$ cat config.mk
export PLATFORM = asap7
export DESIGN_NAME = bit_error_window
export DESIGN_NICKNAME = d
export VERILOG_FILES = /design/src/rtl/bit_error_window_pkg.sv /design/src/rtl/bit_error_window_popcount8.sv /design/src/rtl/bit_error_window.sv
export SDC_FILE = /design/constraint.sdc
export NUM_CORES = 1
export LEC_CHECK = 0
export BUFFER_PORTS_ARGS = -buffer_cell BUFx2_ASAP7_75t_R
export CAP_MARGIN = 20
export CORE_UTILIZATION = 30
export CORNER = WC
export CTS_BUF_LIST = BUFx8_ASAP7_75t_R
export DETAILED_ROUTE_END_ITERATION = 10
export MAX_ROUTING_LAYER = M5
export PLACE_DENSITY = 0.58
export SLEW_MARGIN = 20
export SYNTH_ARGS = -nofsm -noshare
export SYNTH_HDL_FRONTEND = slang
export SYNTH_SLANG_ARGS = --single-unit
$ cat constraint.sdc
# times in ps, capacitances in fF
create_clock -name clk_i -period 2130 [get_ports clk_i]
set_clock_uncertainty 5 [all_clocks]
set_input_delay 426 -clock clk_i [delete_from_list [all_inputs] [get_ports clk_i]]
set_output_delay 426 -clock clk_i [all_outputs]
set_load 0.5 [all_outputs]
$ cat src/rtl/bit_error_window_pkg.sv
// Shared types and helpers for the bit-error window monitor: FSM state encoding
// and the byte popcount used on the received/reference difference.
package bit_error_window_pkg;

  typedef enum logic [1:0] {
    ST_IDLE = 2'd0,
    ST_RUN  = 2'd1,
    ST_DONE = 2'd2
  } state_e;

  localparam int BYTE_W = 8;
  localparam int POP_W  = 4;

  function automatic logic [POP_W-1:0] popcount8_f(input logic [BYTE_W-1:0] v);
    logic [POP_W-1:0] c;
    c = 4'd0;
    for (int i = 0; i < BYTE_W; i++) begin
      c = c + {3'd0, v[i]};
    end
    return c;
  endfunction

endpackage

$ cat src/rtl/bit_error_window_popcount8.sv
// Combinational ones-count of one byte; fed with rx_byte ^ ref_byte by the monitor.
module popcount8
  import bit_error_window_pkg::*;
(
  input  logic [7:0] in_i,
  output logic [3:0] cnt_o
);

  // Pure combinational count, no state.
  always_comb begin
    cnt_o = popcount8_f(in_i);
  end

endmodule

$ cat src/rtl/bit_error_window.sv
// Bit-error window monitor: sums per-pair differing-bit counts over W_BYTES accepted
// pairs, saturating, and raises a held alarm when the window total reaches THRESH.
module bit_error_window
  import bit_error_window_pkg::*;
#(
  parameter int W_BYTES = 16,
  parameter int ACC_W   = 12,
  parameter int THRESH  = 4
) (
  input  logic             clk_i,
  input  logic             rst_i,
  input  logic             start_i,
  input  logic             in_valid_i,
  input  logic [7:0]       rx_byte_i,
  input  logic [7:0]       ref_byte_i,
  output logic             in_ready_o,
  output logic [3:0]       byte_errs_o,
  output logic             byte_errs_valid_o,
  output logic [ACC_W-1:0] err_total_o,
  output logic             busy_o,
  output logic             done_o,
  output logic             alarm_o
);

  localparam int                 CNT_W    = $clog2(W_BYTES) + 1;
  localparam logic [CNT_W-1:0]   LAST_CNT = CNT_W'(W_BYTES - 1);
  localparam logic [ACC_W-1:0]   ACC_MAX  = {ACC_W{1'b1}};
  localparam logic [32:0]        THRESH_X = 33'(THRESH);

  state_e           state_q, state_d;
  logic [CNT_W-1:0] cnt_q, cnt_d;
  logic [ACC_W-1:0] err_total_q, err_total_d;
  logic [3:0]       byte_errs_q, byte_errs_d;
  logic             byte_errs_valid_q, byte_errs_valid_d;
  logic             alarm_q, alarm_d;

  logic [7:0]       diff_s;
  logic [3:0]       pop_s;
  logic [ACC_W:0]   sum_s;
  logic             xfer_s;
  logic             over_thresh_s;

  assign diff_s = rx_byte_i ^ ref_byte_i;

  popcount8 u_popcount8 (
    .in_i  (diff_s),
    .cnt_o (pop_s)
  );

  assign xfer_s        = in_valid_i && (state_q == ST_RUN);
  // One extra carry bit detects overflow so the accumulator clamps instead of wrapping.
  assign sum_s         = {1'b0, err_total_q} + {{(ACC_W - 3){1'b0}}, pop_s};
  assign over_thresh_s = (33'(err_total_q) >= THRESH_X);

  // Next-state, counter, accumulator and output register updates.
  always_comb begin
    state_d           = state_q;
    cnt_d             = cnt_q;
    err_total_d       = err_total_q;
    byte_errs_d       = byte_errs_q;
    byte_errs_valid_d = 1'b0;
    alarm_d           = alarm_q;
    case (state_q)
      ST_IDLE: begin
        if (start_i) begin
          state_d     = ST_RUN;
          cnt_d       = '0;
          err_total_d = '0;
          byte_errs_d = 4'd0;
          alarm_d     = 1'b0;
        end else begin
          state_d = ST_IDLE;
        end
      end
      ST_RUN: begin
        if (xfer_s) begin
          byte_errs_d       = pop_s;
          byte_errs_valid_d = 1'b1;
          err_total_d       = sum_s[ACC_W] ? ACC_MAX : sum_s[ACC_W-1:0];
          cnt_d             = cnt_q + CNT_W'(1);
          if (cnt_q == LAST_CNT) begin
            state_d = ST_DONE;
          end else begin
            state_d = ST_RUN;
          end
        end else begin
          state_d = ST_RUN;
        end
      end
      ST_DONE: begin
        // err_total already holds the final byte here, so the alarm decision is exact.
        alarm_d = over_thresh_s;
        state_d = ST_IDLE;
      end
      default: begin
        state_d = ST_IDLE;
      end
    endcase
  end

  // State and datapath registers with synchronous reset.
  always_ff @(posedge clk_i) begin
    if (rst_i) begin
      state_q           <= ST_IDLE;
      cnt_q             <= '0;
      err_total_q       <= '0;
      byte_errs_q       <= 4'd0;
      byte_errs_valid_q <= 1'b0;
      alarm_q           <= 1'b0;
    end else begin
      state_q           <= state_d;
      cnt_q             <= cnt_d;
      err_total_q       <= err_total_d;
      byte_errs_q       <= byte_errs_d;
      byte_errs_valid_q <= byte_errs_valid_d;
      alarm_q           <= alarm_d;
    end
  end

  assign in_ready_o        = (state_q == ST_RUN);
  assign busy_o            = (state_q == ST_RUN);
  assign done_o            = (state_q == ST_DONE);
  assign byte_errs_o       = byte_errs_q;
  assign byte_errs_valid_o = byte_errs_valid_q;
  assign err_total_o       = err_total_q;
  assign alarm_o           = alarm_q;

endmodule

==> reports/results.txt, run 1 <==
Final Routed Wirelength -> 464 um
post-synth design cell area -> 23.4 um2
antenna diode count -> 0
width of the die -> 10.8 um
post-layout min period -> 1178 ps
Detailed Route Iter0 Violations -> 41
share of layout cells above drive strength 1 -> 38.0%
Die Y-Extent -> 10.8 um
standard cell area after detailed placement -> 27.3 um2
kind of end point of the critical path -> register
Buffers on Ports -> 40
Tot Pwr -> 0.0000319 W
library cell appearing most often on the critical path -> FAx1
RSZ-0062 raised after global routing -> false
reg-to-reg critical path startpoint -> state_q[1]$_SDFF_PP0_
post-synth cell types -> 32
buffers inserted during post-CTS setup optimization -> 0
result of the run -> completed
largest stage delay on the critical path -> 127 ps
Power per Cell Area -> 1140 nW/um2
global router's overall resource usage -> 6.34%
Final setup viols -> 0
Clock transition at path regs -> 26 ps
CTS Sinks -> 25
final-report max-slew violation count -> 0
DRC -> 0
average cell area after synthesis -> 0.124 um2
final non-filler cell area -> 27.9 um2
largest driver fanout on the critical path -> 12
Wirelength per Cell -> 1.63 um
latest clock arrival within the worst-skew pair -> 65 ps
core box area -> 76.0 um2
type of the most critical hold path -> reg2reg
number of register bits inferred by synthesis -> 25
worst setup path start -> ref_byte_i[0]
Synth Warn # -> 1
Req. time, crit path -> 2172 ps
total number of vias -> 1709
Area growth syn-to-layout -> 19.0%
effective utilization at floorplan -> 30.8%
nets in the synthesized netlist -> 215
Max Buffers Root-to-Sink -> 2
critical path, cell by cell -> BUFx2, XNOR2x1, XOR2x2, FAx1, INVx1, FAx1, INVx1, FAx1, XNOR2x2, FAx1, INVx1, MAJx2, OAI22x1, AND5x1, OR4x1
highest clock rate -> 849 MHz
asr flop ratio synth -> 0%
slowest stage cell on the critical path -> FAx1
final hold viol count -> 0
number of buffers added by the clock tree synthesis step -> 3
hold path startpoint -> byte_errs_o[3]$_SDFFE_PP0P_
via count of the first global-routing pass -> 1677
share of Yosys cell area claimed by the top area cell type -> 31.1%
total gr overflow -> 0
H-tree depth -> 1
TNS Setup -> 0 ps
IR drop worst, VDD -> 0.339 mV
sequential fraction of the synthesis area -> 31.1%
Top FF cell, synth -> DFFHQNx1
worst slew margin relative to its limit -> 33.4%
final weighted congestion in routability-driven placement -> 0.549
largest net degree at the start of global routing -> 24
largest cells by area after synthesis -> DFFHQNx1 31%, INVx1 6.5%, FAx1 5.2%, XOR2x2 4.8%, AND4x1 3.9%
wire length of the first global-routing pass -> 767 um
drt first pass iters -> 3
ratio of routed vias to standard cells -> 6.00
crit path launch type -> input port
# Max-Cap Violations -> 0
cell accounting for the most synthesized area -> DFFHQNx1
Crit path arrival time -> 1220 ps
DRT antenna net count -> 0
post_cts resized -> 0
CTS tree -> done
commonest cells after routing, fill and taps aside -> 40 x BUFx2, 36 x INVx1, 25 x DFFHQNx1, 10 x AND2x2, 10 x AO21x1
final period utilization -> 55.3%
leading cell type in the layout, fill and taps excluded -> BUFx2
nets@finish -> 248
HPWL Detailed -> 367 um
cts-stage hold buffer count -> 0
CTS Root Buffer Type -> BUFx8
die outline area -> 117 um2
kind of critical path -> in2reg
Worst Tran Pin Value -> 213 ps
cell count after synthesis -> 189
Pleak -> 341 nW
ports placed on the boundary -> 41
Std-Cell Rows -> 32
registers in the layout, indices dropped and copies added, names as in the netlist:
signal             flops
state_q                2
byte_errs_valid_o      1
err_total_o           12
byte_errs_o            4
alarm_o                1
cnt_q                  5
layout make-up:
class                   count  area (um2)
well taps                  64        1.87
repair buffers             40        2.92
fillers                   385        48.2
clock buffers               3       0.525
clock inverters             1      0.0437
flip-flops and latches     25        7.29
multi-input cells         117        13.7
inverters                  35        1.53
Yosys cell counts (all sizes together), types with 3 or more instances:
cell and instances:
OA211 6, AND2 10, OR3 4, AND4 9, INV 35, OR4 8
OAI22 3, AO21 10, OA21 8, NOR2 6, BUF 12, XOR2 7
AND5 3, NAND2 3, AO32 3, FA 6, DFFHQN 25, XNOR2 7
AND3 5, OR2 3
cells by family after synthesis:
kind of cell | count (synthesis) | synth area share (%)
buffers and inverters | 47 | 10.4
adder cells (fa/ha/maj) | 7 | 5.79
flip-flops | 25 | 31.1
AND/OR/NAND/NOR | 53 | 21.5
AO/OA/AOI/OAI | 43 | 21.5
XOR/XNOR | 14 | 9.71
critical path, delay by kind of cell:
kind                       cells  cell delay [ps]
adders and majority gates      5              312
buffers and inverters          4              120
xor gates and xnor gates       3              186
and+or+nand+nor                2              106
AOI/OAI and AO/OA              1               67
through the flow:
stage                     hold WS, ps  util, %  cells  setup slack [ps]
after global placement           73.7     35.9    281               884
after detailed placement         73.3     35.9    281               874
after global routing             76.5     36.7    285               914
final                            73.4     36.7    285               952
after CTS                        74.1     36.7    285               951
after floorplan                  70.5        -    189               950
path summary, 6_finish.rpt:
| check | end | slack (ps) | cells past startpoint |
|---|---|---|---|
| max | err_total_o[8]$_SDFFE_PP0P_ | 952 | 15 |
| min | byte_errs_o[3]$_SDFFE_PP0P_ | 73 | 1 |
| min reg2reg | byte_errs_o[3]$_SDFFE_PP0P_ | 73 | 1 |
| max reg2reg | err_total_o[7]$_SDFFE_PP0P_ | 1566 | 6 |
per-layer routing:
layer,up-vias,track usage [%],routed length (um)
M6,0,-,0
M4,15,2.07,35
M2,906,11.5,202
M7,-,-,0
M3,91,9.28,215
M1,697,-,-
M5,0,0.903,11
where the power goes:
part             total, W  internal, W  switching (W)
clock          0.00000734   0.00000384     0.00000349
combinational   0.0000123   0.00000609     0.00000590
sequential      0.0000123    0.0000118    0.000000447
Note: power is estimated with default switching activity, not from simulation.
==> run 2: changes to the inputs <==
==> constraint.sdc (replaced) <==
# times in ps, capacitances in fF
create_clock -name clk_i -period 1164 [get_ports clk_i]
set_clock_uncertainty 5 [all_clocks]
set_input_delay 232.8 -clock clk_i [delete_from_list [all_inputs] [get_ports clk_i]]
set_output_delay 232.8 -clock clk_i [all_outputs]
set_load 0.5 [all_outputs]
==> reports/results.txt, run 2 (same netlist as run 1, synthesis figures left out) <==
CTS Sinks -> 25 (unchanged)
wire length of the first global-routing pass -> 763 um (was 767 um)
Wirelength per Cell -> 1.60 um (was 1.63 um)
leading cell type in the layout, fill and taps excluded -> BUFx2 (unchanged)
effective utilization at floorplan -> 30.8% (unchanged)
post-layout min period -> 961 ps
die outline area -> 117 um2 (unchanged)
H-tree depth -> 1 (unchanged)
Area growth syn-to-layout -> 19.5% (was 19.0%)
number of cells on the worst hold path -> 1 (unchanged)
Power per Cell Area -> 2120 nW/um2 (was 1140 nW/um2)
IR drop worst, VDD -> 0.475 mV (was 0.339 mV)
type of the most critical hold path -> reg2reg (unchanged)
DRC -> 0 (unchanged)
final weighted congestion in routability-driven placement -> 0.553 (was 0.549)
Final Routed Wirelength -> 458 um (was 464 um)
cts-stage hold buffer count -> 0 (unchanged)
total number of vias -> 1661 (was 1709)
Detailed Route Iter0 Violations -> 22 (was 41)
Clock transition at path regs -> 27 ps (was 26 ps)
Largest register FFs -> 12 (unchanged)
global router's overall resource usage -> 6.36% (was 6.34%)
result of the run -> completed (unchanged)
RSZ-0062 raised after global routing -> false (unchanged)
number of cells in the design after placement -> 282 (was 281)
share of layout cells above drive strength 1 -> 38.7% (was 38.0%)
DRT antenna net count -> 0 (unchanged)
core box area -> 76.0 um2 (unchanged)
Req. time, crit path -> 1207 ps (was 2172 ps)
largest stage delay on the critical path -> 119 ps (was 127 ps)
TNS Setup -> 0 ps (unchanged)
buffers inserted during post-CTS setup optimization -> 0 (unchanged)
number of buffers added by the clock tree synthesis step -> 3 (unchanged)
reg2reg setup slack -> 605 ps (was 1566 ps)
library cell appearing most often on the critical path -> FAx1 (unchanged)
Std-Cell Rows -> 32 (unchanged)
drt first pass iters -> 5 (was 3)
Pleak -> 343 nW (was 341 nW)
Reg2Reg Depth -> 6 (unchanged)
final period utilization -> 82.5%
Buffers on Ports -> 40 (unchanged)
ratio of routed vias to standard cells -> 5.81 (was 6.00)
kind of critical path -> in2reg (unchanged)
Post-Layout Cell Count -> 286 (was 285)
CTS tree -> done (unchanged)
CTS Root Buffer Type -> BUFx8 (unchanged)
total gr overflow -> 0 (unchanged)
ports placed on the boundary -> 41 (unchanged)
final hold viol count -> 0 (unchanged)
worst slew margin relative to its limit -> 33.1% (was 33.4%)
final-report max-slew violation count -> 0 (unchanged)
Crit path arrival time -> 1004 ps (was 1220 ps)
latest clock arrival within the worst-skew pair -> 66 ps (was 65 ps)
Worst Tran Pin Value -> 214 ps (was 213 ps)
antenna diode count -> 0 (unchanged)
largest driver fanout on the critical path -> 12 (unchanged)
post_cts resized -> 0 (unchanged)
commonest cells after routing, fill and taps aside -> 41 x BUFx2, 35 x INVx1, 25 x DFFHQNx1, 10 x AND2x2, 10 x AO21x1 (was 40 x BUFx2, 36 x INVx1, 25 x DFFHQNx1, 10 x AND2x2, 10 x AO21x1)
via count of the first global-routing pass -> 1648 (was 1677)
Die Y-Extent -> 10.8 um (unchanged)
largest net degree at the start of global routing -> 24 (unchanged)
slowest stage cell on the critical path -> FAx1 (unchanged)
kind of end point of the critical path -> register (unchanged)
critical path, cell by cell -> BUFx2, XNOR2x1, XOR2x2, FAx1, INVx1, FAx1, INVx1, FAx1, OR2x2, FAx1, INVx1, MAJx2, OAI22x1, AND5x1, OR4x1 (was BUFx2, XNOR2x1, XOR2x2, FAx1, INVx1, FAx1, INVx1, FAx1, XNOR2x2, FAx1, INVx1, MAJx2, OAI22x1, AND5x1, OR4x1)
Max Buffers Root-to-Sink -> 2 (unchanged)
number of filler cells placed in the layout -> 396 (was 385)
highest clock rate -> 1040 MHz
# Max-Cap Violations -> 0 (unchanged)
Final setup viols -> 0 (unchanged)
crit path launch type -> input port (unchanged)
HPWL Detailed -> 371 um (was 367 um)
width of the die -> 10.8 um (unchanged)
nets@finish -> 249 (was 248)
-- run 2: cell count changes in the layout (fill, tap and decap cells not counted), sizes merged --
| cell | previous run | this run |
|---|---|---|
| BUF | 43 | 44 |
-- run 2: report_power, final --
group	internal [W]	switching [W]	total [W]	leakage, nW
clock	0.00000725	0.00000705	0.0000143	11.3
sequential	0.0000215	0.000000812	0.0000224	64.0
combinational	0.0000115	0.0000110	0.0000228	268
-- run 2: worst max-delay path, delay by kind of cell --
family	cells	cell delay, ps
AND/OR/NAND/NOR	3	163
adder cells (fa/ha/maj)	5	321
buffers and inverters	4	122
AO/OA/AOI/OAI	1	65
XOR/XNOR	2	97
-- run 2: through the flow --
step	hold WS (ps)	utilization [%]	power (W)	cell area (um2)	worst slack (ps)
2_1_floorplan	70.5	-	0.0000424	23.4	177
3_3_place_gp	74.0	36.0	0.0000462	27.4	135
3_5_place_dp	74.0	36.0	0.0000462	27.4	122
4_1_cts	75.1	36.8	0.0000598	28.0	199
5_1_grt	77.3	36.8	0.0000618	28.0	159
6_report	73.6	36.8	0.0000595	28.0	203
-- run 2: final cells by class --
| cell class | instances | area (um2) | share of cell area [%] |
|---|---|---|---|
| Clock inverter | 1 | 0.0875 | 0.313 |
| Timing Repair Buffer | 41 | 2.99 | 10.7 |
| Sequential cell | 25 | 7.29 | 26.0 |
| Inverter | 35 | 1.53 | 5.47 |
| Clock buffer | 3 | 0.525 | 1.88 |
| Multi-Input combinational cell | 117 | 13.7 | 49.0 |
| Tap cell | 64 | 1.87 | 6.67 |
-- run 2: final timing paths --
check | startpoint | to
worst max-delay path | ref_byte_i[0] | err_total_o[8]$_SDFFE_PP0P_
worst min-delay path | byte_errs_o[3]$_SDFFE_PP0P_ | byte_errs_o[3]$_SDFFE_PP0P_
worst max register to register | state_q[1]$_SDFF_PP0_ | err_total_o[8]$_SDFFE_PP0P_
worst min register to register | byte_errs_o[3]$_SDFFE_PP0P_ | byte_errs_o[3]$_SDFFE_PP0P_
-- run 2: metal layers --
metal / track usage (%) / wire length, um
M2: 11.4 / 206
M3: 9.13 / 209
M4: 2.07 / 32
M5: 1.35 / 10
M6: - / 0
M7: - / 0
